===== src/rtl/game2048_pkg.sv =====
// Shared types for the 2048 board datapath: tile/board shapes, move direction
// and move-engine state encoding.
package game2048_pkg;

    localparam int unsigned TILE_W = 12;

    typedef logic [TILE_W-1:0] tile_t;
    typedef tile_t [3:0][3:0]  board_t;

    typedef enum logic [1:0] {DIR_LEFT, DIR_RIGHT, DIR_UP, DIR_DOWN} dir_t;
    typedef enum logic [1:0] {IDLE, RUN, DONE} mv_state_t;

    // Largest representable power of two; doubling it would overflow a tile.
    localparam tile_t TILE_MAX = tile_t'(1) << (TILE_W - 1);

endpackage


===== src/rtl/move_engine_if.sv =====
// Request/result bundle between the game controller and the move engine.
interface move_engine_if;
    import game2048_pkg::*;

    logic        start;
    dir_t        dir;
    board_t      board_in;
    logic        busy;
    logic        done;
    board_t      board_out;
    logic        moved;
    logic [15:0] score_add;

    modport master (
        output start, dir, board_in,
        input  busy, done, board_out, moved, score_add
    );

    modport slave (
        input  start, dir, board_in,
        output busy, done, board_out, moved, score_add
    );

endinterface


===== src/rtl/line_slide.sv =====
// Combinational slide-and-merge of one 4-tile line toward element 0.
module line_slide
    import game2048_pkg::*;
(
    input  tile_t       line_in  [4],
    output tile_t       line_out [4],
    output logic [15:0] gain,
    output logic        changed
);

    tile_t      packed_l [4];
    tile_t      merged   [4];
    logic [2:0] n_pack;
    logic [2:0] n_out;
    logic       skip;

    always_comb begin
        n_pack = '0;
        for (int i = 0; i < 4; i++) packed_l[i] = '0;
        for (int i = 0; i < 4; i++) begin
            if (line_in[i] != '0) begin
                packed_l[n_pack[1:0]] = line_in[i];
                n_pack = n_pack + 3'd1;
            end
        end

        // A merged tile leaves a hole behind it so it cannot merge again.
        gain = '0;
        skip = 1'b0;
        for (int i = 0; i < 3; i++) begin
            if (skip) begin
                merged[i] = '0;
                skip      = 1'b0;
            end else if (packed_l[i] != '0 && packed_l[i] == packed_l[i+1] &&
                         packed_l[i] != TILE_MAX) begin
                merged[i] = packed_l[i] << 1;
                gain      = gain + (16'(packed_l[i]) << 1);
                skip      = 1'b1;
            end else begin
                merged[i] = packed_l[i];
            end
        end
        merged[3] = skip ? '0 : packed_l[3];

        n_out = '0;
        for (int i = 0; i < 4; i++) line_out[i] = '0;
        for (int i = 0; i < 4; i++) begin
            if (merged[i] != '0) begin
                line_out[n_out[1:0]] = merged[i];
                n_out = n_out + 3'd1;
            end
        end

        changed = 1'b0;
        for (int i = 0; i < 4; i++) changed = changed | (line_out[i] != line_in[i]);
    end

endmodule


===== src/rtl/move_engine.sv =====
// Applies one 2048 move to a 4x4 board, one row or column per clock, and
// reports score gain and whether anything moved.
module move_engine
    import game2048_pkg::*;
(
    input logic         clk,
    input logic         rst_n,
    move_engine_if.slave bus
);

    mv_state_t   state_q;
    board_t      board_q;
    board_t      orig_q;
    dir_t        dir_q;
    logic [1:0]  line_idx_q;
    logic [15:0] score_q;
    logic        moved_q;
    logic        done_q;

    tile_t       line_in  [4];
    tile_t       line_out [4];
    logic [15:0] gain;
    logic        changed;
    board_t      board_wr;

    // Lines are disjoint, so the captured board still holds each line's input.
    always_comb begin
        for (int e = 0; e < 4; e++) begin
            line_in[e] = '0;
            unique case (dir_q)
                DIR_LEFT:  line_in[e] = orig_q[line_idx_q][e];
                DIR_RIGHT: line_in[e] = orig_q[line_idx_q][3-e];
                DIR_UP:    line_in[e] = orig_q[e][line_idx_q];
                DIR_DOWN:  line_in[e] = orig_q[3-e][line_idx_q];
                default:   line_in[e] = '0;
            endcase
        end
    end

    line_slide u_line_slide (
        .line_in  (line_in),
        .line_out (line_out),
        .gain     (gain),
        .changed  (changed)
    );

    always_comb begin
        board_wr = board_q;
        for (int e = 0; e < 4; e++) begin
            unique case (dir_q)
                DIR_LEFT:  board_wr[line_idx_q][e]   = line_out[e];
                DIR_RIGHT: board_wr[line_idx_q][3-e] = line_out[e];
                DIR_UP:    board_wr[e][line_idx_q]   = line_out[e];
                DIR_DOWN:  board_wr[3-e][line_idx_q] = line_out[e];
                default:   board_wr = board_q;
            endcase
        end
    end

    always_ff @(posedge clk or negedge rst_n) begin
        if (!rst_n) begin
            state_q    <= IDLE;
            board_q    <= '0;
            orig_q     <= '0;
            dir_q      <= DIR_LEFT;
            line_idx_q <= '0;
            score_q    <= '0;
            moved_q    <= 1'b0;
            done_q     <= 1'b0;
        end else begin
            done_q <= 1'b0;
            unique case (state_q)
                IDLE: begin
                    if (bus.start) begin
                        board_q    <= bus.board_in;
                        orig_q     <= bus.board_in;
                        dir_q      <= bus.dir;
                        score_q    <= '0;
                        moved_q    <= 1'b0;
                        line_idx_q <= '0;
                        state_q    <= RUN;
                    end
                end
                RUN: begin
                    board_q    <= board_wr;
                    score_q    <= score_q + gain;
                    moved_q    <= moved_q | changed;
                    line_idx_q <= line_idx_q + 2'd1;
                    if (line_idx_q == 2'd3) begin
                        state_q <= DONE;
                        done_q  <= 1'b1;
                    end
                end
                DONE:    state_q <= IDLE;
                default: state_q <= IDLE;
            endcase
        end
    end

    assign bus.busy      = (state_q != IDLE);
    assign bus.done      = done_q;
    assign bus.board_out = board_q;
    assign bus.moved     = moved_q;
    assign bus.score_add = score_q;

endmodule


===== src/flat_wrapper.sv =====
// flat-port wrapper written by rule: the top's interface ports become plain ports
module move_engine_flat import game2048_pkg::*;
  (clk, rst_n, bus_start, bus_dir, bus_board_in, bus_busy, bus_done, bus_board_out, bus_moved, bus_score_add);
  move_engine_if bus_i ();
  input logic clk;
  input logic rst_n;
  input wire logic [$bits(bus_i.start)-1:0] bus_start;
  input wire logic [$bits(bus_i.dir)-1:0] bus_dir;
  input wire logic [$bits(bus_i.board_in)-1:0] bus_board_in;
  output wire logic [$bits(bus_i.busy)-1:0] bus_busy;
  output wire logic [$bits(bus_i.done)-1:0] bus_done;
  output wire logic [$bits(bus_i.board_out)-1:0] bus_board_out;
  output wire logic [$bits(bus_i.moved)-1:0] bus_moved;
  output wire logic [$bits(bus_i.score_add)-1:0] bus_score_add;
  assign bus_i.start = bus_start;
  assign bus_i.dir = bus_dir;
  assign bus_i.board_in = bus_board_in;
  assign bus_busy = bus_i.busy;
  assign bus_done = bus_i.done;
  assign bus_board_out = bus_i.board_out;
  assign bus_moved = bus_i.moved;
  assign bus_score_add = bus_i.score_add;
  move_engine u_core (.clk(clk), .rst_n(rst_n), .bus(bus_i));
endmodule

===== config.mk =====
export PLATFORM = asap7
export DESIGN_NAME = move_engine_flat
export DESIGN_NICKNAME = d
export VERILOG_FILES = /design/src/rtl/game2048_pkg.sv /design/src/rtl/move_engine_if.sv /design/src/rtl/line_slide.sv /design/src/rtl/move_engine.sv /design/src/flat_wrapper.sv
export SDC_FILE = /design/constraint.sdc
export NUM_CORES = 2
export LEC_CHECK = 0
export BUFFER_PORTS_ARGS = -buffer_cell BUFx2_ASAP7_75t_R
export CAP_MARGIN = 20
export CORE_MARGIN = 1
export CORE_UTILIZATION = 55
export CORNER = WC
export CTS_CLUSTER_DIAMETER = 30
export DETAILED_ROUTE_END_ITERATION = 7
export GPL_ROUTABILITY_DRIVEN = 0
export PLACE_DENSITY = 0.81
export SKIP_CTS_REPAIR_TIMING = 1
export SLEW_MARGIN = 30
export SYNTH_ARGS = -nofsm -noshare
export SYNTH_HDL_FRONTEND = slang
export SYNTH_SLANG_ARGS = --single-unit

===== constraint.sdc =====
# times in ps, capacitances in fF
create_clock -name clk -period 2440 [get_ports clk]
set_clock_uncertainty 5 [all_clocks]
set_input_delay 488 -clock clk [delete_from_list [all_inputs] [get_ports clk]]
set_output_delay 488 -clock clk [all_outputs]
set_load 2 [all_outputs]

# Yosys cells after proc, flatten, opt, wreduce, memory -nomap -nowiden
# Cells that the tools add are included.
# word_totals
ff_bits,408
latchBits,0
ram_bits,0
rom_bits,0
input_bits,197
output_inout_bits,211
wordCells,233
memories,0
# classes
addsub,8
mul,0
div,0
magnitude_cmp,14
eq_ne,17
shift,0
muxes,115
bitwise,10
n_reduce_logical,31
# ops
operator,n
192-bit bitwise mux,8
48-bit one-hot mux with 3 select lines,8
48-bit bitwise mux,14
48-bit demux with 2-bit select,4
48-bit 2-to-1 mux,8
192-bit one-hot mux with 2 select lines,1
48-bit one-hot mux with 2 select lines,4
96-bit one-hot mux with 2 select lines,2
12-bit 2-to-1 mux,20
192-bit 2-to-1 mux,1
12-bit one-hot mux with 4 select lines,4
12-bit demux with 2-bit select,7
12-bit nonzero test,11
12-bit binary-select mux with 2-bit select,4
48-bit binary-select mux with 2-bit select,1
16-bit 2-to-1 mux,5
12-bit != test,4
12-bit equality test,3
36-bit 2-to-1 mux,1
"12-bit != test, second input constant",3
16-bit by 13-bit adder with 16-bit output,2
16-bit one-hot mux with 2 select lines,1
24-bit 2-to-1 mux,1
"3-bit >= comparator, second input constant",6
other kinds (21),72

# Logic depth before layout (Yosys ltp)
# depth
depth_word,42
depth_mapped,40

# By module
# A second synthesis with hierarchy kept.
# hier_totals
hier_cells,3637
area_unflattened_um2,460.524
# by_module_without_submodules
mod,n_inst,cells_each,area_per_inst_um2,seq_area_each_um2
move_engine,1,3007,393.893,154.665
line_slide,1,630,66.631,0.000

# Worst setup path after synthesis
# Ideal clock, no wire load.
# synth_path
path_kind,register to register
start,register u_core.line_idx_q[0]
end,register u_core.score_q[14] (netlist: u_core.bus.score_add[14])
setup_ps,34.0
arrival_ps,1821.2
required_time_ps,2401.0
path_slack_ps,579.8
path_stages_with_launch,39
path_cell_list,DFFASRHQNx1 BUFx12f BUFx4f BUFx2 OA211x2 OA33x2 AND3x1 OR4x1 OR5x1 XNOR2x1 AO32x1 BUFx3 AO21x1 BUFx3 AO32x1 OR4x1 OR5x1 OA211x2 [... 3 more ...] FAx1 INVx1 AND2x2 OA21x2 AO221x1 AO211x2 AND2x2 OA211x2 AO32x1 BUFx3 AO221x1 AO222x2 OA211x2 OA21x2 OR3x1 NAND2x1 OA211x2 OR3x1
# synth_via
elab_chain_cells,28
# synth_rtl
element,line_no,rtl
"start, declared",move_engine.sv:15,logic [1:0] line_idx_q;
"start signal, assigned",move_engine.sv:88,line_idx_q <= line_idx_q + 2'd1;
12-bit binary-select mux with 2-bit select / 48-bit binary-select mux with 2-bit select (equally long branches),--,
12-bit 2-to-1 mux (not written as such) / 48-bit 2-to-1 mux (equally long branches),--,
12-bit one-hot mux with 4 select lines,move_engine.sv:30,unique case (dir_q)
12-bit nonzero test,line_slide.sv:21,if (line_in[i] != '0) begin
1-bit 2-to-1 mux,line_slide.sv:21,
1-bit by 1-bit adder with 2-bit output / 2-bit inverter with 3-bit output (equally long branches),"line_slide.sv:23, line_slide.sv:22",
"2-bit 2-to-1 mux, or another cell as far along",line_slide.sv:21,
"2-bit by 1-bit adder with 2-bit output, or another cell as far along",line_slide.sv:23,n_pack = n_pack + 3'd1;
[... 12 more ...],--,
16-bit by 13-bit adder with 16-bit output,line_slide.sv:37,gain = gain + (16'(packed_l[i]) << 1);
16-bit 2-to-1 mux,line_slide.sv:34,end else if (packed_l[i] != '0 && packed_l[i] == packed_l[i+1] &&
16-bit 2-to-1 mux,line_slide.sv:31,if (skip) begin
16-bit by 13-bit adder with 16-bit output,line_slide.sv:37,
16-bit 2-to-1 mux,line_slide.sv:34,
16-bit 2-to-1 mux *,line_slide.sv:31,
16-bit adder *,move_engine.sv:86,score_q <= score_q + gain;
16-bit one-hot mux with 2 select lines *,move_engine.sv:72,unique case (state_q)
"end signal, assigned",move_engine.sv:86,
"end, declared",move_engine.sv:16,logic [15:0] score_q;
# Mark *: on every way between the ends. The rest lies on a longest branch, timed or not. The select of a mux whose other input is x is not followed.
# A chain may end at the register's enable or synchronous reset.

# Worst setup path after layout
# layout_path
start,register u_core.line_idx_q[1]
end,register u_core.score_q[14] (netlist: u_core.bus.score_add[14])
# Same word-level chain as after synthesis.

==> flow_metrics.env <==
export IMPL_rsz0062_at_grt="false"
export IMPL_crit_slowest_cell="DFFASRHQNx1"
export IMPL_ios=408
export IMPL_clk_pin_slew_ps=26
export IMPL_vias_per_cell=10.25
export IMPL_hold_viol=0
export IMPL_drtIter0Drc=2191
export IMPL_grt_pass1_vias=41553
export IMPL_critPathMostFrequentCell="OA211x2"
export IMPL_gr_total_overflow=0
export IMPL_wl_um=21890
export IMPL_worst_slew_pin_slew_ps=243.1
export IMPL_slew_headroom_pct=24.02
export IMPL_setup_ws_ps=188.1
export IMPL_dr_pass1_iters=7
export IMPL_clkLatencyLatePin_ps=153
export IMPL_synth_area_top_cells="DFFASRHQNx1, AO21x1, OA211x2, BUFx2, AND2x2"
export IMPL_finalCritPeriodShare_pct=92.29
export IMPL_nFillCells=5014
export IMPL_nNetsFinal=4956
export IMPL_syn_avg_cell_area_sq_um=0.1237
export IMPL_mostFrequentLayoutCells="AO21x1, BUFx2, INVx1"
export IMPL_pre_cts_ws_ps=269.7
export IMPL_netlist_area_leader_share_pct=29.79
export IMPL_antenna_cells=0
export IMPL_final_layout_size_suffix_gt1_share_pct=34.31
export IMPL_synth_cell_area_sq_um=517.9
export IMPL_place_hpwl_um=16600
export IMPL_fmax_ghz=0.4441
export IMPL_cts_root_buf="BUFx8"
export IMPL_cts_htree_levels=1
export IMPL_cp_end_kind="flop"
export IMPL_layout_commonest_cell="AO21x1"
export IMPL_areaGrowthSynthToFinish_pct=9.916
export IMPL_rr_worst_depth=34
export IMPL_design_die_area_sq_um=1068
export IMPL_grt_usage_pct=23.21
export IMPL_whs_ps=80.18
export IMPL_port_buffers=406
export IMPL_fp_dieW_um=32.69
export IMPL_status="finished clean"
export IMPL_via_count=51814
export IMPL_cp_max_fo=75
export IMPL_clockBufferDepth=3
export IMPL_numCtsBuffers=24
export IMPL_cts_num_sinks=407
export IMPL_worstHoldPathType="reg -> reg"
export IMPL_period_needed_ps=2252
export IMPL_max_stage_delay_ps=115
export IMPL_grt_pass1_wl_um=29220
export IMPL_initial_core_util_pct=55.44
export IMPL_tns_ps=0
export IMPL_async_flop_share_pct=100.0
export IMPL_startpoint_type="flop"
export IMPL_cts_tree="built"
export IMPL_synth_cell_types=51
export IMPL_ant_nets=0
export IMPL_core_region_area_sq_um=934.2
export IMPL_grt_max_degree=92
export IMPL_yosys_warnings=1
export IMPL_drv_slew=0
export IMPL_die_h_um=32.69
export IMPL_yosysTopAreaCell="DFFASRHQNx1"
export IMPL_synth_seq_cells=407
export IMPL_fin_util_pct=60.93
export IMPL_required_ps=2550
export IMPL_arrival_ps=2362
export IMPL_rows=113
export IMPL_criticalPathCategory="reg -> reg"
export IMPL_synth_main_ff_cell="DFFASRHQNx1"
export IMPL_drc=0
export IMPL_setup_viol=0
export IMPL_synth_seq_area_share_pct=29.79
export IMPL_synth_cells=4188
export IMPL_wl_per_cell_um=4.328
export IMPL_max_cap_violations=0
export IMPL_hold_depth=1
path summary, 6_finish.rpt:
| check | startpoint | to | slack [ps] |
|---|---|---|---|
| worst max-delay path | u_core.line_idx_q[1] | u_core.bus.score_add[14] | 188 |
| worst min-delay path | u_core.bus.score_add[2] | u_core.bus.score_add[2] | 80 |
| worst max register to register | u_core.line_idx_q[1] | u_core.bus.score_add[14] | 188 |
| worst min register to register | u_core.bus.score_add[2] | u_core.bus.score_add[2] | 80 |
| max in group asynchronous | rst_n | u_core.orig_q[110] | 1602 |
| min in group asynchronous | rst_n | u_core.bus.board_out[47] | 339 |
per-layer routing:
layer  vias to the layer above  wire [um]  GRT usage (%)
M7                           -        150          1.294
M6                          44        307          1.214
M5                         235       2160          12.80
M4                        1715       5414          17.22
M3                        7869       8934          40.31
M2                       26018       4919          44.57
M1                       15933          -              -
metrics by stage:
| stage | cells | instance area, sq um |
|---|---|---|
| floorplan | 4594 | 535.6 |
| global placement | 4969 | 550.7 |
| detailed placement | 4981 | 552.2 |
| CTS | 5024 | 562.2 |
| global route | 5057 | 569.2 |
| finish | 5057 | 569.2 |
worst max-delay path, delay by kind of cell, from the launching register on:
kind	cells	cell delay, ps
AND/OR/NAND/NOR	11	592
AO/OA/AOI/OAI	16	988
adder cells (fa/ha/maj)	1	38
XOR/XNOR	1	74
buffers and inverters	5	361
flip-flops	1	115
area by class of cell:
| class | instances | area (sq um) | share of cell area [%] |
|---|---|---|---|
| tie | 408 | 17.85 | 3.135 |
| clock inverter | 13 | 1.691 | 0.2971 |
| inverter | 441 | 19.44 | 3.414 |
| tap | 283 | 8.252 | 1.450 |
| timing repair buffer | 541 | 46.12 | 8.102 |
| multi-input combinational | 2934 | 313.3 | 55.04 |
| clock buffer | 30 | 8.296 | 1.457 |
| sequential | 407 | 154.3 | 27.10 |
flip-flops by register name, indices dropped and copies added, names as in the netlist:
register              cells
u_core.bus.board_out    192
u_core.orig_q           192
u_core.bus.score_add     15
u_core.dir_q              2
u_core.line_idx_q         2
u_core.state_q            2
u_core.bus.done           1
u_core.bus.moved          1
cell usage after synthesis (all sizes together), types with 16 or more instances:
| cell type | n |
|---|---|
| AO21 | 594 |
| INV | 441 |
| DFFASRHQN | 407 |
| BUF | 404 |
| OA211 | 328 |
| AND2 | 261 |
| NAND2 | 236 |
| NOR2 | 155 |
| AO221 | 150 |
| OA21 | 144 |
| OR3 | 144 |
| AND3 | 134 |
| OAI21 | 108 |
| OR2 | 85 |
| AO32 | 77 |
| XNOR2 | 66 |
| OA33 | 50 |
| AOI22 | 47 |
| AO22 | 45 |
| AOI21 | 40 |
| OR4 | 36 |
| AO222 | 30 |
| OAI22 | 27 |
| AND4 | 24 |
| OA222 | 21 |
| AOI211 | 17 |
| MAJ | 16 |
kinds of logic (layout without fill, tap and decap cells):
kind of cell	count (synthesis)	in the layout	synth area share, %
compound gates	1714	1714	37.88
xor+xnor	80	80	2.486
fa+ha+maj	18	18	0.4842
buf+inv	845	1025	9.696
flops	407	407	29.79
other cells	2	408	0.01689
simple gates	1122	1122	19.65
Power is left out: the tool's default activity adds up to more than one toggle a clock period on the data nets, which glitch-free logic cannot reach.
